This design was run with modified .lib files in place of the original ASAP7 PDK's. Gate delays, capacitances and power were changed (see the excerpt below), so these are not the results of the original ASAP7. The PDK's .lef, .gds and wire RC files are unchanged.

==> config.mk <==
export PLATFORM = asap7
export DESIGN_NAME = regfile_wb_arbiter_flat
export DESIGN_NICKNAME = d
export VERILOG_FILES = /design/src/rtl/regfile_wb_arbiter_pkg.sv /design/src/rtl/regfile_wb_arbiter_if.sv /design/src/rtl/regfile_wb_arbiter_scoreboard.sv /design/src/rtl/regfile_wb_arbiter.sv /design/src/flat_wrapper.sv
export SDC_FILE = /design/constraint.sdc
export NUM_CORES = 1
export LEC_CHECK = 0
export ABC_CLOCK_PERIOD_IN_PS = 454
export BUFFER_PORTS_ARGS = -buffer_cell BUFx2_ASAP7_75t_R
export CORE_UTILIZATION = 48
export CORNER = TC
export CTS_BUF_LIST = BUFx4_ASAP7_75t_R BUFx8_ASAP7_75t_R
export DETAILED_ROUTE_END_ITERATION = 6
export PLACE_DENSITY = 0.8
export SYNTH_ARGS = -nofsm -noshare
export SYNTH_HDL_FRONTEND = slang
export SYNTH_SLANG_ARGS = --single-unit
export TC_NLDM_LIB_FILES = /design/modified/asap7sc7p5t_AO_RVT_TT_nldm_211120.lib /design/modified/asap7sc7p5t_INVBUF_RVT_TT_nldm_220122.lib /design/modified/asap7sc7p5t_OA_RVT_TT_nldm_211120.lib /design/modified/asap7sc7p5t_SIMPLE_RVT_TT_nldm_211120.lib /design/modified/asap7sc7p5t_SEQ_RVT_TT_nldm_220123.lib
==> constraint.sdc <==
# times in ps, capacitances in fF
create_clock -name clk -period 454 [get_ports clk]
set_clock_uncertainty 5 [all_clocks]
set_input_delay 90.8 -clock clk [delete_from_list [all_inputs] [get_ports clk]]
set_output_delay 90.8 -clock clk [all_outputs]
set_load 5 [all_outputs]
==> src/rtl/regfile_wb_arbiter_pkg.sv <==
// Shared types and constants for the register-file write-port arbiter.
// Imported by the interface, the scoreboard and the top.
package regfile_wb_arbiter_pkg;

  localparam int REG_IDX_W  = 4;
  localparam int NUM_REGS   = 16;
  // Wide enough for the largest allowed MAX_WAIT (15).
  localparam int WAIT_CNT_W = 4;

  typedef enum logic {
    ARB_NORMAL,
    ARB_HOLD
  } arb_state_t;

endpackage

==> src/rtl/regfile_wb_arbiter_if.sv <==
// Writer A (pipeline writeback) and writer B (long-latency result) bus.
// The master drives the requests; the arbiter is the slave.
interface regfile_wb_arbiter_if
  import regfile_wb_arbiter_pkg::*;
#(
  parameter int DBITS = 32
);

  logic                 a_valid;
  logic [REG_IDX_W-1:0] a_rd;
  logic [DBITS-1:0]     a_data;
  logic                 a_hold;
  logic                 b_valid;
  logic                 b_ready;
  logic [REG_IDX_W-1:0] b_rd;
  logic [DBITS-1:0]     b_data;

  modport master (
    output a_valid, a_rd, a_data, b_valid, b_rd, b_data,
    input  a_hold, b_ready
  );

  modport slave (
    input  a_valid, a_rd, a_data, b_valid, b_rd, b_data,
    output a_hold, b_ready
  );

endinterface

==> src/rtl/regfile_wb_arbiter_scoreboard.sv <==
// Busy scoreboard for registers awaiting a long-latency result.
// Drives the reservation handshake and the decode hazard flag.
module regfile_wb_arbiter_scoreboard
  import regfile_wb_arbiter_pkg::*;
(
  input  logic                 clk,
  input  logic                 reset,
  input  logic                 iss_valid,
  input  logic [REG_IDX_W-1:0] iss_rd,
  output logic                 iss_ready,
  input  logic                 clr_en,
  input  logic [REG_IDX_W-1:0] clr_rd,
  input  logic                 chk_en,
  input  logic [REG_IDX_W-1:0] chk_rs1,
  input  logic [REG_IDX_W-1:0] chk_rs2,
  input  logic [REG_IDX_W-1:0] chk_rd,
  output logic                 hazard,
  output logic [NUM_REGS-1:0]  busy
);

  logic [NUM_REGS-1:0] busy_q;
  logic [NUM_REGS-1:0] busy_d;

  assign busy      = busy_q;
  assign iss_ready = !busy_q[iss_rd];
  assign hazard    = chk_en && (busy_q[chk_rs1] || busy_q[chk_rs2] || busy_q[chk_rd]);

  // Set is applied after clear so a same-index reservation wins.
  always_comb begin
    busy_d = busy_q;
    if (clr_en)
      busy_d[clr_rd] = 1'b0;
    if (iss_valid && iss_ready)
      busy_d[iss_rd] = 1'b1;
  end

  always_ff @(posedge clk) begin
    if (reset)
      busy_q <= '0;
    else
      busy_q <= busy_d;
  end

endmodule

==> src/rtl/regfile_wb_arbiter.sv <==
// Shares the single register-file write port between the pipeline (A)
// and the long-latency result path (B), forcing a pipeline hold if B starves.
module regfile_wb_arbiter
  import regfile_wb_arbiter_pkg::*;
#(
  parameter int DBITS    = 32,
  parameter int MAX_WAIT = 4
)(
  input  logic                 clk,
  input  logic                 reset,
  regfile_wb_arbiter_if.slave  bus,
  input  logic                 iss_valid,
  input  logic [REG_IDX_W-1:0] iss_rd,
  output logic                 iss_ready,
  input  logic [REG_IDX_W-1:0] chk_rs1,
  input  logic [REG_IDX_W-1:0] chk_rs2,
  input  logic [REG_IDX_W-1:0] chk_rd,
  input  logic                 chk_en,
  output logic                 hazard,
  output logic [NUM_REGS-1:0]  busy,
  output logic                 rf_wrtEn,
  output logic [REG_IDX_W-1:0] rf_rd,
  output logic [DBITS-1:0]     rf_data,
  output logic                 protocol_err
);

  arb_state_t            state_q, state_d;
  logic [WAIT_CNT_W-1:0] wait_q, wait_d;
  logic                  a_hold, b_ready_arb, b_ready;
  logic                  grant_a, grant_b;

  assign bus.a_hold  = a_hold;
  assign bus.b_ready = b_ready;
  // B is never accepted during reset so an in-flight result is dropped.
  assign b_ready = b_ready_arb && !reset;
  assign grant_b = bus.b_valid && b_ready;

  always_comb begin
    state_d     = state_q;
    a_hold      = 1'b0;
    b_ready_arb = 1'b0;
    grant_a     = 1'b0;
    case (state_q)
      ARB_NORMAL: begin
        b_ready_arb = !bus.a_valid;
        grant_a     = bus.a_valid;
        if (bus.b_valid && bus.a_valid && wait_q == WAIT_CNT_W'(MAX_WAIT - 1))
          state_d = ARB_HOLD;
      end
      ARB_HOLD: begin
        a_hold      = 1'b1;
        b_ready_arb = 1'b1;
        state_d     = ARB_NORMAL;
      end
      default: state_d = ARB_NORMAL;
    endcase
  end

  always_comb begin
    wait_d = wait_q;
    if (!bus.b_valid || grant_b)
      wait_d = '0;
    else if (wait_q < WAIT_CNT_W'(MAX_WAIT))
      wait_d = wait_q + 1'b1;
  end

  always_ff @(posedge clk) begin
    if (reset) begin
      state_q      <= ARB_NORMAL;
      wait_q       <= '0;
      protocol_err <= 1'b0;
    end else begin
      state_q <= state_d;
      wait_q  <= wait_d;
      if (state_q == ARB_HOLD && bus.a_valid)
        protocol_err <= 1'b1;
    end
  end

  // Registered write port; index and data hold when nothing is granted.
  always_ff @(posedge clk) begin
    if (reset) begin
      rf_wrtEn <= 1'b0;
      rf_rd    <= '0;
      rf_data  <= '0;
    end else if (grant_a) begin
      rf_wrtEn <= 1'b1;
      rf_rd    <= bus.a_rd;
      rf_data  <= bus.a_data;
    end else if (grant_b) begin
      rf_wrtEn <= 1'b1;
      rf_rd    <= bus.b_rd;
      rf_data  <= bus.b_data;
    end else begin
      rf_wrtEn <= 1'b0;
    end
  end

  regfile_wb_arbiter_scoreboard u_scoreboard (
    .clk       (clk),
    .reset     (reset),
    .iss_valid (iss_valid),
    .iss_rd    (iss_rd),
    .iss_ready (iss_ready),
    .clr_en    (grant_b),
    .clr_rd    (bus.b_rd),
    .chk_en    (chk_en),
    .chk_rs1   (chk_rs1),
    .chk_rs2   (chk_rs2),
    .chk_rd    (chk_rd),
    .hazard    (hazard),
    .busy      (busy)
  );

endmodule
==> src/flat_wrapper.sv <==
// flat-port wrapper written by rule: the top's interface ports become plain ports
module regfile_wb_arbiter_flat import regfile_wb_arbiter_pkg::*;
#(
  parameter int DBITS    = 32,
  parameter int MAX_WAIT = 4
)
  (clk, reset, iss_valid, iss_rd, iss_ready, chk_rs1, chk_rs2, chk_rd, chk_en, hazard, busy, rf_wrtEn, rf_rd, rf_data, protocol_err, bus_a_valid, bus_a_rd, bus_a_data, bus_b_valid, bus_b_rd, bus_b_data, bus_a_hold, bus_b_ready);
  regfile_wb_arbiter_if #(.DBITS(DBITS)) bus_i ();
  input  logic clk;
  input  logic reset;
  input  logic iss_valid;
  input  logic [REG_IDX_W-1:0] iss_rd;
  output logic iss_ready;
  input  logic [REG_IDX_W-1:0] chk_rs1;
  input  logic [REG_IDX_W-1:0] chk_rs2;
  input  logic [REG_IDX_W-1:0] chk_rd;
  input  logic chk_en;
  output logic hazard;
  output logic [NUM_REGS-1:0] busy;
  output logic rf_wrtEn;
  output logic [REG_IDX_W-1:0] rf_rd;
  output logic [DBITS-1:0] rf_data;
  output logic protocol_err;
  input wire logic [$bits(bus_i.a_valid)-1:0] bus_a_valid;
  input wire logic [$bits(bus_i.a_rd)-1:0] bus_a_rd;
  input wire logic [$bits(bus_i.a_data)-1:0] bus_a_data;
  input wire logic [$bits(bus_i.b_valid)-1:0] bus_b_valid;
  input wire logic [$bits(bus_i.b_rd)-1:0] bus_b_rd;
  input wire logic [$bits(bus_i.b_data)-1:0] bus_b_data;
  output wire logic [$bits(bus_i.a_hold)-1:0] bus_a_hold;
  output wire logic [$bits(bus_i.b_ready)-1:0] bus_b_ready;
  assign bus_i.a_valid = bus_a_valid;
  assign bus_i.a_rd = bus_a_rd;
  assign bus_i.a_data = bus_a_data;
  assign bus_i.b_valid = bus_b_valid;
  assign bus_i.b_rd = bus_b_rd;
  assign bus_i.b_data = bus_b_data;
  assign bus_a_hold = bus_i.a_hold;
  assign bus_b_ready = bus_i.b_ready;
  regfile_wb_arbiter #(.DBITS(DBITS), .MAX_WAIT(MAX_WAIT)) u_core (.clk(clk), .reset(reset), .bus(bus_i), .iss_valid(iss_valid), .iss_rd(iss_rd), .iss_ready(iss_ready), .chk_rs1(chk_rs1), .chk_rs2(chk_rs2), .chk_rd(chk_rd), .chk_en(chk_en), .hazard(hazard), .busy(busy), .rf_wrtEn(rf_wrtEn), .rf_rd(rf_rd), .rf_data(rf_data), .protocol_err(protocol_err));
endmodule
==> asap7_excerpts/config.mk <==
# Excerpt of asap7/config.mk
# The design's config.mk overrides what is set with ?=.
export DONT_USE_CELLS          = *x1p*_ASAP7* *xp*_ASAP7*
export DONT_USE_CELLS          += SDF* ICG*
export IO_PLACER_H             ?= M4
export IO_PLACER_V             ?= M5
export PLACE_DENSITY ?= 0.60
export MIN_ROUTING_LAYER       ?= M2
export MIN_CLK_ROUTING_LAYER   ?= M4
export MAX_ROUTING_LAYER       ?= M7
==> asap7_excerpts/tech.lef <==
# Excerpt of asap7/lef/asap7_tech_1x_201209.lef
LAYER M1
  TYPE ROUTING ;
  DIRECTION VERTICAL ;
  PITCH 0.036 ;
  WIDTH 0.018 ;
END M1
LAYER M2
  TYPE ROUTING ;
  DIRECTION HORIZONTAL ;
  WIDTH 0.018 ;
  PITCH 0.045 0.036 ;
END M2
LAYER M3
  TYPE ROUTING ;
  DIRECTION VERTICAL ;
  PITCH 0.036 ;
  WIDTH 0.018 ;
END M3
LAYER M4
  TYPE ROUTING ;
  DIRECTION HORIZONTAL ;
  PITCH 0.048 ;
  WIDTH 0.024 ;
END M4
LAYER M5
  TYPE ROUTING ;
  DIRECTION VERTICAL ;
  PITCH 0.048 ;
  WIDTH 0.024 ;
END M5
LAYER M6
  TYPE ROUTING ;
  DIRECTION HORIZONTAL ;
  PITCH 0.064 ;
  WIDTH 0.032 ;
END M6
LAYER M7
  TYPE ROUTING ;
  DIRECTION VERTICAL ;
  PITCH 0.064 ;
  WIDTH 0.032 ;
  TYPE ROUTING ;
  DIRECTION VERTICAL ;
END M7
# Excerpt of asap7/lef/asap7sc7p5t_28_R_1x_220121a.lef
SITE asap7sc7p5t
  CLASS CORE ;
  SIZE 0.054 BY 0.270 ;
END asap7sc7p5t
==> asap7_excerpts/setRC.tcl <==
# Excerpt of asap7/setRC.tcl
# kohm/um and fF/um, for estimates until the routed wires are extracted.
set_layer_rc -layer M2 -resistance 4.62311E-02 -capacitance 1.84542E-01
set_layer_rc -layer M3 -resistance 3.63251E-02 -capacitance 1.53955E-01
set_layer_rc -layer M4 -resistance 2.03083E-02 -capacitance 1.89434E-01
set_layer_rc -layer M5 -resistance 1.93005E-02 -capacitance 1.71593E-01
set_layer_rc -layer M6 -resistance 1.18619E-02 -capacitance 1.76146E-01
set_layer_rc -layer M7 -resistance 1.25311E-02 -capacitance 1.47030E-01
set_wire_rc -signal -resistance 3.23151E-02 -capacitance 1.73323E-01
set_wire_rc -clock -resistance 5.13971E-02 -capacitance 1.44549E-01
==> asap7_excerpts/modified/cells.lib <==
/* modified .lib: these are not the original PDK's values */
/* Excerpt of the modified library that the flow read. Cells: for some kinds of gate, the type with
   the most total area after synthesis of run 1. It also covers part of the worst setup path after
   synthesis of run 1. Some of that path's arcs have their delay table, with only the index points
   near the path's slews and loads. The other tables are samples, cut to their first index points.
   All files have the units and conditions of the first. Everything else is left out. */
/* /design/modified/asap7sc7p5t_AO_RVT_TT_nldm_211120.lib (modified) */
library (asap7sc7p5t_AO_RVT_TT_nldm_211120) {
  delay_model : table_lookup;
  capacitive_load_unit (1,ff);
  leakage_power_unit : "1pW";
  time_unit : "1ps";
  voltage_unit : "1V";
  input_threshold_pct_fall : 50;
  input_threshold_pct_rise : 50;
  nom_voltage : 0.7;
  output_threshold_pct_fall : 50;
  output_threshold_pct_rise : 50;
  slew_lower_threshold_pct_fall : 10;
  slew_lower_threshold_pct_rise : 10;
  slew_upper_threshold_pct_fall : 90;
  slew_upper_threshold_pct_rise : 90;
  lu_table_template (delay_template_7x7_x1) {
    variable_1 : input_net_transition;
    variable_2 : total_output_net_capacitance;
  }
  power_lut_template (power_template_7x7_x1) {
    variable_1 : input_transition_time;
    variable_2 : total_output_net_capacitance;
  }
  cell (AO221x1_ASAP7_75t_R) {
    area : 0.1458;
    leakage_power () {
      value : 228.658;
    }
    pin (Y) {
      direction : output;
      function : "(A1 * A2) + (B1 * B2) + (C)";
      timing () {
        related_pin : "A1";
        timing_sense : positive_unate;
        timing_type : combinational;
        cell_rise (delay_template_7x7_x1) {
          index_1 ("5, 10, 20");
          index_2 ("0.72, 1.44");
          values ( \
            "37.1684, 42.6923", \
            "39.2599, 44.7788", \
            "43.9963, 49.5281" \
          );
        }
      }
      internal_power () {
        related_pin : "C";
        when : "(!A1 * !A2 * !B1 * !B2)";
        rise_power (power_template_7x7_x1) {
          index_1 ("5, 10, 20");
          index_2 ("0.72, 1.44");
          values ( \
            "0.106946, 0.111246", \
            "0.104377, 0.108492", \
            "0.0993788, 0.102301" \
          );
        }
      }
    }
    pin (A1) {
      direction : input;
      capacitance : 0.481348;
    }
    pin (A2) {
      direction : input;
      capacitance : 0.446358;
    }
    pin (B1) {
      direction : input;
      capacitance : 0.528193;
    }
    pin (B2) {
      direction : input;
      capacitance : 0.494653;
    }
    pin (C) {
      direction : input;
      capacitance : 0.491291;
    }
  }
}
/* /design/modified/asap7sc7p5t_INVBUF_RVT_TT_nldm_220122.lib (modified) */
library (asap7sc7p5t_INVBUF_RVT_TT_nldm_211120) {
  lu_table_template (delay_template_7x7_x1) {
    variable_1 : input_net_transition;
    variable_2 : total_output_net_capacitance;
  }
  cell (BUFx2_ASAP7_75t_R) {
    area : 0.0729;
    leakage_power () {
      value : 276.945;
    }
    pin (Y) {
      direction : output;
      function : "A";
      timing () {
        related_pin : "A";
        timing_sense : positive_unate;
        timing_type : combinational;
        cell_fall (delay_template_7x7_x1) {
          index_1 ("5, 10, 20, 40, 80");
          index_2 ("1.44, 2.88, 5.76, 11.52");
          values ( \
            "28.9963, 33.7828, 42.0454, 57.2402", \
            "31.6423, 36.4628, 44.7263, 59.9219", \
            "37.4199, 42.106, 50.2643, 65.62", \
            "47.5259, 52.4719, 60.7679, 76.0247", \
            "61.4664, 66.7952, 75.5183, 90.9397" \
          );
        }
      }
    }
    pin (A) {
      direction : input;
      capacitance : 0.560993;
    }
  }
  cell (INVx1_ASAP7_75t_R) {
    area : 0.04374;
    leakage_power () {
      value : 65.9949;
    }
    pin (Y) {
      direction : output;
      function : "!A";
      timing () {
        related_pin : "A";
        timing_sense : negative_unate;
        timing_type : combinational;
        cell_rise (delay_template_7x7_x1) {
          index_1 ("5, 10");
          index_2 ("0.72, 1.44");
          values ( \
            "9.25558, 13.1873", \
            "11.6571, 15.5653" \
          );
        }
      }
    }
    pin (A) {
      direction : input;
      capacitance : 0.700519;
    }
  }
}
/* /design/modified/asap7sc7p5t_OA_RVT_TT_nldm_211120.lib (modified) */
library (asap7sc7p5t_OA_RVT_TT_nldm_211120) {
  lu_table_template (delay_template_7x7_x1) {
    variable_1 : input_net_transition;
    variable_2 : total_output_net_capacitance;
  }
  power_lut_template (power_template_7x7_x1) {
    variable_1 : input_transition_time;
    variable_2 : total_output_net_capacitance;
  }
  cell (OA211x2_ASAP7_75t_R) {
    area : 0.11664;
    leakage_power () {
      value : 378.686;
    }
    pin (Y) {
      direction : output;
      function : "(A1 * B * C) + (A2 * B * C)";
      timing () {
        related_pin : "A2";
        timing_sense : positive_unate;
        timing_type : combinational;
        cell_fall (delay_template_7x7_x1) {
          index_1 ("10, 20, 40");
          index_2 ("1.44, 2.88");
          values ( \
            "56.2368, 63.006", \
            "61.2069, 67.9686", \
            "72.5963, 79.2742" \
          );
        }
      }
      internal_power () {
        related_pin : "C";
        when : "(!A1 * A2 * B)";
        rise_power (power_template_7x7_x1) {
          index_1 ("5, 10");
          index_2 ("1.44, 2.88");
          values ( \
            "0.239011, 0.246862", \
            "0.236507, 0.244535" \
          );
        }
      }
    }
    pin (A1) {
      direction : input;
      capacitance : 0.449045;
    }
    pin (A2) {
      direction : input;
      capacitance : 0.475555;
    }
    pin (B) {
      direction : input;
      capacitance : 0.362307;
    }
    pin (C) {
      direction : input;
      capacitance : 0.372098;
    }
  }
  cell (OA21x2_ASAP7_75t_R) {
    area : 0.10206;
    pin (Y) {
      direction : output;
      function : "(A1 * B) + (A2 * B)";
      timing () {
        related_pin : "A1";
        timing_sense : positive_unate;
        timing_type : combinational;
        cell_fall (delay_template_7x7_x1) {
          index_1 ("10, 20, 40");
          index_2 ("1.44, 2.88, 5.76, 11.52");
          values ( \
            "42.9497, 48.8951, 58.7182, 75.9413", \
            "47.2651, 53.2034, 63.0325, 80.2633", \
            "55.1283, 61.1079, 71.0071, 88.2162" \
          );
        }
      }
    }
    pin (A1) {
      direction : input;
      capacitance : 0.510309;
    }
    pin (A2) {
      direction : input;
      capacitance : 0.5381;
    }
    pin (B) {
      direction : input;
      capacitance : 0.526842;
    }
  }
}
/* /design/modified/asap7sc7p5t_SIMPLE_RVT_TT_nldm_211120.lib (modified) */
library (asap7sc7p5t_SIMPLE_RVT_TT_nldm_211120) {
  lu_table_template (delay_template_7x7_x1) {
    variable_1 : input_net_transition;
    variable_2 : total_output_net_capacitance;
  }
  cell (AND3x1_ASAP7_75t_R) {
    area : 0.08748;
    leakage_power () {
      value : 209.581;
    }
    pin (Y) {
      direction : output;
      function : "(A * B * C)";
    }
    pin (A) {
      direction : input;
      capacitance : 0.57796;
    }
    pin (B) {
      direction : input;
      capacitance : 0.541955;
    }
    pin (C) {
      direction : input;
      capacitance : 0.541244;
    }
  }
  cell (AND4x1_ASAP7_75t_R) {
    area : 0.10206;
    pin (Y) {
      direction : output;
      function : "(A * B * C * D)";
      timing () {
        related_pin : "B";
        timing_sense : positive_unate;
        timing_type : combinational;
        cell_fall (delay_template_7x7_x1) {
          index_1 ("5, 10, 20");
          index_2 ("0.72, 1.44");
          values ( \
            "22.2541, 26.29", \
            "25.0805, 29.1389", \
            "30.255, 34.3154" \
          );
        }
      }
    }
    pin (A) {
      direction : input;
      capacitance : 0.582728;
    }
    pin (B) {
      direction : input;
      capacitance : 0.541471;
    }
    pin (C) {
      direction : input;
      capacitance : 0.538318;
    }
    pin (D) {
      direction : input;
      capacitance : 0.556423;
    }
  }
  cell (NAND2x1_ASAP7_75t_R) {
    area : 0.08748;
    leakage_power () {
      value : 208.017;
    }
    pin (Y) {
      direction : output;
      function : "(!A) + (!B)";
      timing () {
        related_pin : "A";
        timing_sense : negative_unate;
        timing_type : combinational;
        cell_rise (delay_template_7x7_x1) {
          index_1 ("5, 10");
          index_2 ("0.72, 1.44, 2.88");
          values ( \
            "15.6694, 20.1454, 28.8754", \
            "18.2597, 22.8825, 31.5835" \
          );
        }
      }
    }
    pin (A) {
      direction : input;
      capacitance : 0.772343;
    }
    pin (B) {
      direction : input;
      capacitance : 0.772458;
    }
  }
  cell (NOR2x1_ASAP7_75t_R) {
    area : 0.08748;
    leakage_power () {
      value : 87.8072;
    }
    pin (Y) {
      direction : output;
      function : "(!A * !B)";
      timing () {
        related_pin : "A";
        timing_sense : negative_unate;
        timing_type : combinational;
        cell_rise (delay_template_7x7_x1) {
          index_1 ("5, 10");
          index_2 ("0.72, 1.44");
          values ( \
            "11.5852, 15.0874", \
            "13.4621, 16.9919" \
          );
        }
      }
    }
    pin (A) {
      direction : input;
      capacitance : 1.05143;
    }
    pin (B) {
      direction : input;
      capacitance : 1.06804;
    }
  }
  cell (OR3x1_ASAP7_75t_R) {
    area : 0.08748;
    leakage_power () {
      value : 111.629;
    }
    pin (Y) {
      direction : output;
      function : "(A) + (B) + (C)";
      timing () {
        related_pin : "C";
        timing_sense : positive_unate;
        timing_type : combinational;
        cell_fall (delay_template_7x7_x1) {
          index_1 ("10, 20, 40");
          index_2 ("0.72, 1.44, 2.88");
          values ( \
            "38.6684, 43.4522, 51.3659", \
            "41.4461, 46.2232, 54.1043", \
            "46.351, 51.1752, 59.1108" \
          );
        }
      }
    }
    pin (A) {
      direction : input;
      capacitance : 0.479122;
    }
    pin (B) {
      direction : input;
      capacitance : 0.44798;
    }
    pin (C) {
      direction : input;
      capacitance : 0.448212;
    }
  }
  cell (XNOR2x2_ASAP7_75t_R) {
    area : 0.16038;
    leakage_power () {
      value : 463.613;
    }
    pin (Y) {
      direction : output;
      function : "(A * B) + (!A * !B)";
      timing () {
        related_pin : "A";
        timing_sense : positive_unate;
        timing_type : combinational;
        when : "B";
        cell_rise (delay_template_7x7_x1) {
          index_1 ("5, 10, 20");
          index_2 ("1.44, 2.88");
          values ( \
            "27.2598, 31.8603", \
            "28.6971, 33.297", \
            "31.4956, 36.0803" \
          );
        }
      }
    }
    pin (A) {
      direction : input;
      capacitance : 0.729491;
    }
    pin (B) {
      direction : input;
      capacitance : 0.705261;
    }
  }
}
/* /design/modified/asap7sc7p5t_SEQ_RVT_TT_nldm_220123.lib (modified) */
library (asap7sc7p5t_SEQ_RVT_TT_nldm_220123) {
  lu_table_template (delay_template_7x7) {
    variable_1 : input_net_transition;
    variable_2 : total_output_net_capacitance;
  }
  power_lut_template (passive_power_template_7x1) {
    variable_1 : input_transition_time;
  }
  cell (DFFHQNx1_ASAP7_75t_R) {
    area : 0.2916;
    leakage_power () {
      value : 289.469;
    }
    pin (QN) {
      direction : output;
      function : "IQN";
      timing () {
        related_pin : "CLK";
        timing_sense : non_unate;
        timing_type : rising_edge;
        cell_rise (delay_template_7x7) {
          index_1 ("5, 10, 20");
          index_2 ("0.72, 1.44, 2.88");
          values ( \
            "56.2627, 62.1102, 71.6339", \
            "58.3336, 64.1876, 73.7134", \
            "62.2435, 68.0993, 77.6239" \
          );
        }
      }
    }
    pin (CLK) {
      direction : input;
      capacitance : 0.507968;
      internal_power () {
        when : "(!D * !QN)";
        fall_power (passive_power_template_7x1) {
          index_1 ("5, 10, 20");
          values ( \
            "0.631221, 0.627446, 0.620957" \
          );
        }
      }
    }
    pin (D) {
      direction : input;
      capacitance : 0.59794;
    }
    ff (IQN,IQNN) {
      clocked_on : "CLK";
      next_state : "!D";
    }
  }
}
(results with the modified .lib)
======== After elaboration in Yosys (flattened, before gate mapping) ========
Index checks and enable logic that the tools add are counted.
storage, ports and cells
  register bits ........................... 59
  output and inout bits ................... 58
  bits of input ports ..................... 94
operators by class
  add/sub/neg operators ................... 1
  multiplexer cells ....................... 25
  equal/unequal tests ..................... 1
  reductions and logical operators ........ 18
  $lt $le $gt $ge ......................... 8
  bitwise logic cells ..................... 4
operators with widths
  cell                   number
  $mux W32               2
  $mux W16               2
  $lt A4 B5 Y1 const B   5
  $and A16 B16 Y16       1
  $bmux W1 S4            4
  $not A16 Y16           1
  $or A16 B16 Y16        1
  $mux W1                11
  $logic_and A1 B1 Y1    9
  $demux W1 S4           2
  $ge A4 B1 Y1 const B   2
  $mux W4                2
  $add A4 B1 Y4 const B  1
  $eq A4 B2 Y1 const B   1
  $logic_not A1 Y1       4
  $lt A4 B3 Y1 const B   1
  $pmux W1 S2            2
  $logic_or A1 B1 Y1     3
  $reduce_bool A2 Y1     1
  $reduce_or A2 Y1       1
  $not A1 Y1             1

======== Logic depth before layout (Yosys ltp) ========
Gate-level depths: netlist of run 1.
  word-level depth ........................ 9
  mapped depth ............................ 8

======== Hierarchy ========
From an unflattened synthesis of run 1, not the netlist that was laid out.
unflattened totals
  cell total of the unflattened synthesis .. 486
  area total of the unflattened synthesis .. 56.279 um^2
by module, submodules not included
  module                         seq. area each (um^2)  times used  area each (um^2)  cells an instance
  regfile_wb_arbiter             12.539                 1           33.884            273
  regfile_wb_arbiter_scoreboard  4.666                  1           22.395            213

======== Least setup slack after synthesis of run 1 ========
OpenSTA, ideal clock, no wires.
  path kind ............................... input -> output
  start ................................... input chk_rd[0]
  end ..................................... output hazard
  setup slack ............................. -54.5 ps
  data required time ...................... 358.2 ps
  stages .................................. 7
  arrival time ............................ 412.7 ps
  cell sequence ........................... BUFx2 > BUFx2 > OA211x2 > OR3x1 > AND4x1 > OR3x1 > OA21x2
between the ends
  longest elaborated chain between the ends .. 4
RTL lines
  item                           line                                 RTL
  start: declaration             flat_wrapper.sv:16                   input logic [REG_IDX_W-1:0] chk_rd;
  $bmux W1 S4                    regfile_wb_arbiter_scoreboard.sv:26  assign hazard = chk_en && (busy_q[chk_rs1] || busy_q[chk_rs2] || busy_q[chk_rd]);
  $mux W1 (implied by the code)  regfile_wb_arbiter_scoreboard.sv:26
  $logic_or A1 B1 Y1             regfile_wb_arbiter_scoreboard.sv:26
  $logic_and A1 B1 Y1            regfile_wb_arbiter_scoreboard.sv:26
  end: declaration               flat_wrapper.sv:18                   output logic hazard;
No other way between the ends. The select of a mux whose other input is x is not followed.

======== Final worst setup path of run 1 ========
  start ................................... register u_core.u_scoreboard.busy_q[7], in the netlist u_core.u_scoreboard.busy[7]
  end ..................................... output hazard
between the ends
  longest elaborated chain between the ends .. 5
  elaborated cells between the ends (all ways) .. 9
  those cells by class .................... 6 x mux; 3 x reduce/logical
RTL lines
  item                           line                                 RTL
  start: declaration             regfile_wb_arbiter_scoreboard.sv:21  logic [NUM_REGS-1:0] busy_q;
  start signal: assignment       regfile_wb_arbiter_scoreboard.sv:41  busy_q <= busy_d;
  $bmux W1 S4                    regfile_wb_arbiter_scoreboard.sv:26
  $mux W1 (implied by the code)  regfile_wb_arbiter_scoreboard.sv:26
  $logic_or A1 B1 Y1             regfile_wb_arbiter_scoreboard.sv:26
  $logic_or A1 B1 Y1 (*)         regfile_wb_arbiter_scoreboard.sv:26
  $logic_and A1 B1 Y1 (*)        regfile_wb_arbiter_scoreboard.sv:26
Every way passes the cells marked *; elsewhere a longest branch is shown, timed or not. The select of a mux whose other input is x is not followed.

======== Use of the excerpt's cells after synthesis of run 1 ========
instances and area
  cell type         number  total area (um^2)
  DFFHQNx1          59      17.204
  OA211x2           60      6.998
  AO221x1           36      5.249
  BUFx2             71      5.176
  NOR2x1            44      3.849
  INVx1             76      3.324
  NAND2x1           34      2.974
  OR3x1             27      2.362
  AND3x1            14      1.225
  OA21x2            8       0.816
  AND4x1            7       0.714
  XNOR2x2           1       0.160
  other types (15)  60      6.780
  all cells         497     56.833

======== Worst setup path after synthesis of run 1, arc by arc ========
OpenSTA, ideal clock, no wires.
launch
  path kind ............................... input -> output
  arrival at the input port ............... 90.8 ps
arc by arc
  cell type  timing arc  edge in and out  input transition (ps)  load capacitance (fF)  cell delay (ps)
  BUFx2      A -> Y      fall -> fall     0.0                    5.20                   37.7
  BUFx2      A -> Y      fall -> fall     34.2                   5.57                   57.2
  OA211x2    A2 -> Y     fall -> fall     36.9                   0.45                   66.2
  OR3x1      C -> Y      fall -> fall     20.8                   0.53                   40.4
  AND4x1     B -> Y      fall -> fall     14.2                   0.45                   25.7
  OR3x1      B -> Y      fall -> fall     10.4                   0.51                   36.8
  OA21x2     A1 -> Y     fall -> fall     14.0                   5.00                   57.9
at the end point
  arrival time ............................ 412.7 ps
  data required time ...................... 358.2 ps
  setup slack ............................. -54.5 ps

(results with the modified .lib)
==> impl_results.md, run 1 <==
- CTS buffer count: 9
- Vias per cell: 7.083
- R2r setup slk: 17 ps
- DR vias: 4979
- Bufs on Longest Clock Path: 2
- Hpwl dp: 1100 microns
- DRC Markers: 0
- Max Clk Rate: 1.732 GHz
- PwrDens: 5567 nW/um^2
- Setup TNS: -232.5 ps
- Outcome: complete, but fails checks
- Yosys reg bits: 59
- Drt initial violations: 279
- Total wire length: 1442 microns
- Most common cell after layout, fill and taps aside: BUFx2
- Largest net degree at the start of global routing: 74
- Placed cell area: 67.46 sq um
- Syn nets: 591
- DRT Pass-1 Iters: 5
- Worst-skew pair later-pin latency: 103 ps
- IO Pins: 152
- Port buffer count: 151
- Average size of a mapped cell: 0.1144 sq um
- Synth cell types: 27
- Overall Global Routing Usage: 10.47%
- Antenna diodes: 0
- Final Cycle Share: 127.2%
- Core Footprint: 117.2 sq um
- Detailed-route wire length per cell: 2.051 microns
- Hold_buf cts: 0
- Synth top area share: 30.27%
- Row Count: 40
- Non-Filler Instances: 703
- Util after Layout: 59.32%
- Antenna-violating nets left: 0
- Worst-path clk slew: 34 ps
- Most frequent cells in the layout: BUFx2, INVx1, OA211x2
- CP max FO: 4
- Initial Util: 48.48%
- Number of cells after detailed placement: 685
- Crit start category: register
- Failing checks: negative setup slack
- Final setup fails: 2
- Gr ovfl total: 0
- RSZ-0062 raised after global routing: yes
- Minimum clock period: 577.4 ps
- Vias in the first global route: 4771
- HP Class: in2reg
- Pins over their slew limit: 0
- Cell area after layout: 69.53 sq um
- Worst Path Arrival: 482 ps
- Maximum vdd drop: 2210 uV
- Lkg Pwr: 108.4 nW
- First-pass GRT wire length: 2247 microns
- Synth Cell Area: 56.83 sq um
- H-tree depth: 3
- Worst slew margin: 38.76%
- Fraction of layout cells with a size suffix above 1: 45.75%
- Cells taking the most area after synthesis: DFFHQNx1, OA211x2, AO221x1, BUFx2, NOR2x1
- Clock sinks: 59
- Cells after Synth: 497
- WS Path Type: reg2out
- Die W: 12.88 microns
- Worst Path Required: 358 ps
- Post-Place Setup Slack: -84.00 ps
- YS warnings: 1
- Crit. End Element: primary output
- Final hold viol count: 0
- Register area share after synthesis: 30.27%
- Nets: 712
- GPL Wtd Cong: 0.5906
- Max-cap violations: 0
- Area growth syn-to-layout: 22.34%
- Die Y: 12.88 microns
- CTS tree: built
- Setup WS post-layout: -123.4 ps
- CTS root buf: BUFx4
- Die area: 165.9 sq um
- Worst Max-Slew Pin Slew: 196.0 ps
- Cell accounting for the most synthesized area: DFFHQNx1
[routing by layer]
layer  part of all wire (%)  wire [microns]  vias to the layer above  GRT usage (%)
M1                        -               -                     1953              -
M2                       32             467                     2519          21.90
M3                       47             675                      416          20.00
M4                       16             225                       87          5.946
M5                      5.1              73                        4          3.646
M6                        0               0                        0              0
M7                        0               0                        -              0
[power by group]
part	switching [W]	internal, W
clock network	0.0000603	0.0000440
logic	0.0000534	0.0000461
registers	0.00000643	0.000177
total	0.000120	0.000267
[metrics by stage]
| step | hold WS (ps) | power [W] |
|---|---|---|
| floorplan | 73.60 | 0.0002691 |
| global placement | 75.87 | 0.0002869 |
| global route | 31.41 | 0.0003981 |
| CTS | 36.56 | 0.0003874 |
| finish | 38.22 | 0.0003871 |
| detailed placement | 78.80 | 0.0002883 |
[state kept, by name, indices dropped and copies added (netlist names)]
| signal | cells |
|---|---|
| u_core.protocol_err | 1 |
| u_core.rf_data | 32 |
| u_core.rf_rd | 4 |
| u_core.rf_wrtEn | 1 |
| u_core.state_q | 1 |
| u_core.u_scoreboard.busy | 16 |
| u_core.wait_q | 4 |
[path summary, 6_finish.rpt]
check,from,end,cells past startpoint
worst max-delay path,u_core.u_scoreboard.busy[7],hazard,7
worst min-delay path,bus_a_data[17],u_core.rf_data[17],2
worst max register to register,u_core.u_scoreboard.busy[15],u_core.u_scoreboard.busy[2],7
worst min register to register,u_core.wait_q[3],u_core.wait_q[3],1
[repair_timing]
item / 4_1_cts / 5_1_grt
setup endpoints to repair: 2 / 2
endpoints found under the hold margin: 0 / 0
cloned: 0 / 0
gates resized for setup: 5 / 2
pin swaps: 7 / 5
setup buffers: 2 / 0
[critical path: stages, from the launching register on]
cell and delay, ps:
DFFHQNx1 89, NAND2x1 21, OA211x2 72, OR3x1 42, AO22x2 39, OR3x1 36, OA21x2 45, BUFx6f 35
[synthesized netlist by cell type]
| library cell | number |
|---|---|
| DFFHQNx1 | 59 |
| AO22x1 | 1 |
| BUFx6f | 1 |
| AND2x2 | 10 |
| NOR3x1 | 1 |
| OA21x2 | 8 |
| XNOR2x2 | 1 |
| OR4x1 | 3 |
| BUFx2 | 71 |
| NOR2x1 | 44 |
| BUFx12f | 1 |
| NAND2x1 | 34 |
| AND4x1 | 7 |
| INVx1 | 76 |
| AO32x1 | 5 |
| AO221x1 | 36 |
| AND3x1 | 14 |
| AOI221x1 | 2 |
| AND2x4 | 1 |
| OA211x2 | 60 |
| OAI21x1 | 11 |
| AO21x2 | 2 |
| OR5x1 | 6 |
| AOI21x1 | 6 |
| OR3x1 | 27 |
| AO21x1 | 9 |
| BUFx3 | 1 |
[layout make-up]
cell class | count | area (sq um)
fillers | 655 | 47.69
well taps | 80 | 2.333
flip-flops and latches | 59 | 17.22
clock inverters | 4 | 0.2770
multi-input cells | 288 | 30.71
clock buffers | 12 | 1.443
repair buffers | 184 | 14.23
inverters | 76 | 3.324
[logic make-up (layout without fill, tap and decap cells)]
logic type	after synthesis	after routing	share of synthesized area [%]
buf+inv	150	276	15.83
simple gates	147	147	23.42
compound gates	140	140	30.19
flops	59	59	30.27
xor+xnor	1	1	0.2822
Power figures use the tool's default switching activity.
==> inputs of run 2 (changes only) <==
- SETUP_SLACK_MARGIN: not set -> 10.0
(results with the modified .lib)
==> impl_results.md, run 2 (same netlist as run 1, synthesis figures left out) <==
- WS Path Type: reg2out
- Most frequent CP cell: OR3x1
- HP Class: in2reg
- Hold Path End: u_core.rf_data[15]
- R2r startpoint: u_core.u_scoreboard.busy[15]
- Row Count: 40 (unchanged)
- Crit-path cells: NAND2x1, OA211x2, OR3x1, AO22x2, OR3x1, OA21x2, BUFx6f
- Fraction of layout cells with a size suffix above 1: 45.75% (unchanged)
- DRT Pass-1 Iters: 4 (-1)
- Lkg Pwr: 108.9 nW (+0.40%)
- Slowest cell on crit path: DFFHQNx1
- Worst Path Arrival: 481 ps (about the same)
- Clock sinks: 59 (unchanged)
- Clock Power Share: 26.9% (about the same)
- Worst-skew pair later-pin latency: 102 ps (about the same)
- Vias per cell: 7.094 (+0.16%)
- Crit start category: register
- CTS buffer count: 9 (unchanged)
- Gr ovfl total: 0 (unchanged)
- Minimum clock period: 577.3 ps (-0.09600 ps)
- Drt initial violations: 242 (-13%)
- Register share of total power: 47.3% (about the same)
- Pins over their slew limit: 0 (unchanged)
- Max reg flops: 32 (unchanged)
- Outcome: complete, but fails checks
- Most frequent cells in the layout: BUFx2, INVx1, OA211x2
- Detailed-route wire length per cell: 2.054 microns (+0.14%)
- Maximum vdd drop: 2210 uV (about the same)
- First-pass GRT wire length: 2247 microns (unchanged)
- Worst-case reg-to-reg path depth: 7 (unchanged)
- Final hold viol count: 0 (unchanged)
- Most common cell after layout, fill and taps aside: BUFx2
- P_sw: 0.0001202 W (about the same)
- Antenna-violating nets left: 0 (unchanged)
- Fillers: 652 (-0.46%)
- RSZ-0062 raised after global routing: yes
- Hold Path Depth: 2 (unchanged)
- GPL Wtd Cong: 0.5906 (unchanged)
- Max-cap violations: 0 (unchanged)
- Worst slew margin: 38.87% (+0.11 points)
- Util after Layout: 59.37% (about the same)
- Bufs on Longest Clock Path: 2 (unchanged)
- Area growth syn-to-layout: 22.45% (about the same)
- Worst-path clk slew: 34 ps (about the same)
- Crit. End Element: primary output
- Worst Max-Slew Pin Slew: 195.6 ps (-0.3390 ps)
- Failing checks: negative setup slack
- CTS tree: built
- CP max FO: 4 (unchanged)
- IO Pins: 152 (unchanged)
- Largest Register: u_core.rf_data
- Largest net degree at the start of global routing: 74 (unchanged)
- DR vias: 4987 (+0.16%)
- Hold path start: bus_a_data[15]
- Nets: 712 (unchanged)
- Multi-input combinational cell area: 30.71 sq um (unchanged)
- R2r setup slk: 20 ps (+2 ps)
- Int Pwr: 0.0002668 W (about the same)
- Switching Fraction: 31.05% (about the same)
- PwrDens: 5562 nW/um^2 (about the same)
- H-tree depth: 3 (unchanged)
- Reg-to-reg endpoint: u_core.u_scoreboard.busy[2]
- Die Y: 12.88 microns (unchanged)
- Antenna diodes: 0 (unchanged)
- Final setup fails: 2 (unchanged)
- Register area: 17.22 sq um (unchanged)
- Initial Util: 48.48% (unchanged)
- Die area: 165.9 sq um (unchanged)
- Final Total Pwr: 0.0003871 W (about the same)
- DRC Markers: 0 (unchanged)
- Port buffer count: 151 (unchanged)
- Hpwl dp: 1100 microns (unchanged)
- Setup WS post-layout: -123.3 ps (+0.09600 ps)
- Die W: 12.88 microns (unchanged)
- Core Footprint: 117.2 sq um (unchanged)
- Comb pwr share: 25.7% (about the same)
- Overall Global Routing Usage: 10.47% (unchanged)
- Max Clk Rate: 1.732 GHz (about the same)
- Final Cycle Share: 127.2% (about the same)
- Total wire length: 1444 microns (+0.14%)
- Vias in the first global route: 4771 (unchanged)
- CTS root buf: BUFx4
- Worst Path Required: 358 ps (about the same)
- Worst path max stage delay: 90 ps (about the same)
-- run 2: cell types whose count changed in the layout (fill, tap and decap cells not counted) --
cell | previous run | this run
BUFx10 | 0 | 1
BUFx6f | 5 | 4
-- run 2: layout make-up --
cell class	count	share of cell area (%)
multi-input combinational	288	44.12
tap	80	3.352
sequential	59	24.74
clock inverter	4	0.3981
clock buffer	12	2.074
timing repair buffer	184	20.53
inverter	76	4.777
-- run 2: worst max path at each step --
stage | from | to | slack [ps] | depth (start not counted)
after floorplan | chk_rs1[0] | hazard | -13 | 8
after global placement | chk_rs1[0] | hazard | -80 | 8
after detailed placement | chk_rs1[0] | hazard | -84 | 8
after CTS | u_core.u_scoreboard.busy[3] | hazard | -125 | 7
after global routing | u_core.u_scoreboard.busy[15] | hazard | -140 | 7
final | u_core.u_scoreboard.busy[7] | hazard | -123 | 7
-- run 2: metrics by stage --
step                      hold slack, ps  area, sq um  worst slack (ps)  TNS, ps  instances
after floorplan                    73.60        57.45            -12.53   -12.53        497
after global placement             75.87        67.46            -79.99   -110.9        685
after detailed placement           78.80        67.46            -84.00   -118.7        685
after CTS                          36.56        69.50            -125.5   -236.0        703
after global routing               31.41        69.59            -140.1   -263.3        703
final                              38.23        69.59            -123.3   -232.3        703
-- run 2: layer usage --
metal	wire length (microns)	global-route usage (%)	vias to the layer above
M4	218	5.946	96
M3	677	20.00	422
M6	0	0	0
M5	74	3.646	4
M2	473	21.90	2512
M7	0	0	-
M1	-	-	1953
-- run 2: power groups by stage --
stage | sequential, W | combinational, W | clock, W
global route | 0.000184 | 0.000104 | 0.000111
global placement | 0.000190 | 0.0000967 | 0
CTS | 0.000183 | 0.0000991 | 0.000105
detailed placement | 0.000190 | 0.0000980 | 0
floorplan | 0.000190 | 0.0000794 | 0
finish | 0.000183 | 0.0000996 | 0.000104
-- run 2: what timing repair did --
item	CTS	global route
gates resized for setup	5	3
endpoints found under the setup margin	2	5
pin swaps	7	6
hold buffers	0	0
setup buffers	2	0
-- run 2: critical path: cells and delay by family, from the launching register on --
| kind | cells | cell delay [ps] |
|---|---|---|
| AOI/OAI and AO/OA | 3 | 156 |
| and+or+nand+nor | 3 | 99 |
| DFF | 1 | 90 |
| buffers and inverters | 1 | 35 |
==> inputs of run 3 (changes only) <==
- RECOVER_POWER: not set -> 50
(results with the modified .lib)
==> impl_results.md, run 3 (same netlist as run 1, synthesis figures left out) <==
- Final Cycle Share: 127.1% (about the same)
- GPL Wtd Cong: 0.5906 (unchanged)
- Die W: 12.88 microns (unchanged)
- Crit-path cells: NAND2x1, OA211x2, OR3x1, AO22x2, OR3x1, OA21x2, BUFx6f
- Max Clk Rate: 1.733 GHz (about the same)
- Worst-path clk slew: 34 ps (about the same)
- WS Path Type: reg2out
- Comb pwr share: 25.7% (about the same)
- H-tree depth: 3 (unchanged)
- IO Pins: 152 (unchanged)
- Minimum clock period: 576.9 ps (-0.3450 ps)
- DRC Markers: 0 (unchanged)
- Worst path max stage delay: 89 ps (about the same)
- Total wire length: 1443 microns (about the same)
- Util after Layout: 59.25% (-0.11 points)
- Crit. End Element: primary output
- Clock sinks: 59 (unchanged)
- Clock Power Share: 26.9% (about the same)
- Most frequent CP cell: OR3x1
- M3 wire length: 673 microns (-0.59%)
- Int Pwr: 0.0002668 W (about the same)
- Initial Util: 48.48% (unchanged)
- Pins over their slew limit: 0 (unchanged)
- Core Footprint: 117.2 sq um (unchanged)
- Max-cap violations: 0 (unchanged)
- Worst-skew pair later-pin latency: 102 ps (about the same)
- Bufs on Longest Clock Path: 2 (unchanged)
- Fraction of layout cells with a size suffix above 1: 45.75% (unchanged)
- Cell area after layout: 69.46 sq um (-0.19%)
- Gr ovfl total: 0 (unchanged)
- WL M2: 468 microns (-1.1%)
- Register share of total power: 47.3% (about the same)
- Setup WS post-layout: -122.9 ps (+0.3450 ps)
- CTS tree: built
- Largest Register: u_core.rf_data
- Port buffer count: 151 (unchanged)
- CP max FO: 4 (unchanged)
- Drt initial violations: 272 (+12%)
- Switching Fraction: 31.04% (about the same)
- P_sw: 0.0001201 W (about the same)
- Vias per cell: 7.127 (+0.46%)
- Slowest cell on crit path: DFFHQNx1
- Lkg Pwr: 107.9 nW (-0.92%)
- Die Y: 12.88 microns (unchanged)
- HP Class: in2reg
- M4 wire len: 227 microns (+4.1%)
- Maximum vdd drop: 2212 uV (about the same)
- Detailed-route wire length per cell: 2.053 microns (about the same)
- Most frequent cells in the layout: BUFx2, INVx1, OA211x2
- Antenna diodes: 0 (unchanged)
- Worst-case reg-to-reg path depth: 7 (unchanged)
- Hold Path Depth: 2 (unchanged)
- RSZ-0062 raised after global routing: yes
- Number of cells after detailed placement: 685 (unchanged)
- First-pass GRT wire length: 2247 microns (unchanged)
- Most common cell after layout, fill and taps aside: BUFx2
- Worst Max-Slew Pin Slew: 199.6 ps (+3.989 ps)
- Worst Path Required: 358 ps (about the same)
- PwrDens: 5572 nW/um^2 (+0.17%)
- Nets: 712 (unchanged)
- CTS root buf: BUFx4
- Outcome: complete, but fails checks
- Vias in the first global route: 4771 (unchanged)
- Non-Filler Instances: 703 (unchanged)
- Placed cell area: 67.46 sq um (unchanged)
- Final setup fails: 3 (+1)
- Max reg flops: 32 (unchanged)
- Die area: 165.9 sq um (unchanged)
- Failing checks: negative setup slack
- Worst slew margin: 37.62% (-1.2 points)
- DRT Pass-1 Iters: 4 (unchanged)
- Area growth syn-to-layout: 22.22%
- Final Total Pwr: 0.0003870 W (about the same)
- Largest net degree at the start of global routing: 74 (unchanged)
- CTS buffer count: 9 (unchanged)
- Worst Path Arrival: 481 ps (about the same)
- Overall Global Routing Usage: 10.47% (unchanged)
- Hpwl dp: 1100 microns (unchanged)
- Antenna-violating nets left: 0 (unchanged)
- Final hold viol count: 0 (unchanged)
- Crit start category: register
- Row Count: 40 (unchanged)
- DR vias: 5010 (+0.46%)
==> run 3: path summary, 6_finish.rpt <==
| path | startpoint | endpoint | slack (ps) |
|---|---|---|---|
| min reg2reg | u_core.wait_q[3] | u_core.wait_q[3] | 78 |
| max reg2reg | u_core.u_scoreboard.busy[15] | u_core.u_scoreboard.busy[2] | 20 |
| max | u_core.u_scoreboard.busy[7] | hazard | -123 |
| min | bus_a_data[17] | u_core.rf_data[17] | 38 |
==> run 3: timing repair <==
item                                    in CTS  in global routing
endpoints found under the setup margin       2                  5
pin swaps                                    7                  6
gates resized for setup                      5                  3
hold buffers                                 0                  0
setup buffers                                2                  0
==> run 3: metal layers <==
metal	GRT usage [%]	vias to the layer above
M7	0	-
M1	-	1953
M3	20.00	445
M6	0	0
M2	21.90	2514
M5	3.646	4
M4	5.946	94
==> run 3: critical path: cells and delay by family, from the launching register on <==
family,cells,cell delay [ps]
and+or+nand+nor,3,99
DFF,1,89
buffers and inverters,1,35
AOI/OAI and AO/OA,3,156
==> run 3: power by group through the flow <==
stage          sequential [W]  combinational [W]  clock, W
2_1_floorplan        0.000190          0.0000794         0
6_report             0.000183          0.0000996  0.000104
4_1_cts              0.000183          0.0000991  0.000105
3_5_place_dp         0.000190          0.0000980         0
5_1_grt              0.000184           0.000104  0.000111
3_3_place_gp         0.000190          0.0000967         0
==> run 3: area by class of cell <==
type / instances / area, sq um
Fill cell: 653 / 47.76
Multi-Input combinational cell: 288 / 30.71
Sequential cell: 59 / 17.22
Tap cell: 80 / 2.333
Timing Repair Buffer: 184 / 14.16
Clock inverter: 4 / 0.2770
Inverter: 76 / 3.324
Clock buffer: 12 / 1.443
==> run 3: metrics by stage <==
| step | hold slack (ps) | setup TNS [ps] | setup WS [ps] |
|---|---|---|---|
| global route | 31.41 | -326.6 | -140.1 |
| CTS | 36.56 | -236.0 | -125.5 |
| global placement | 75.87 | -110.9 | -79.99 |
| detailed placement | 78.80 | -118.7 | -84.00 |
| floorplan | 73.60 | -12.53 | -12.53 |
| finish | 38.41 | -278.2 | -122.9 |
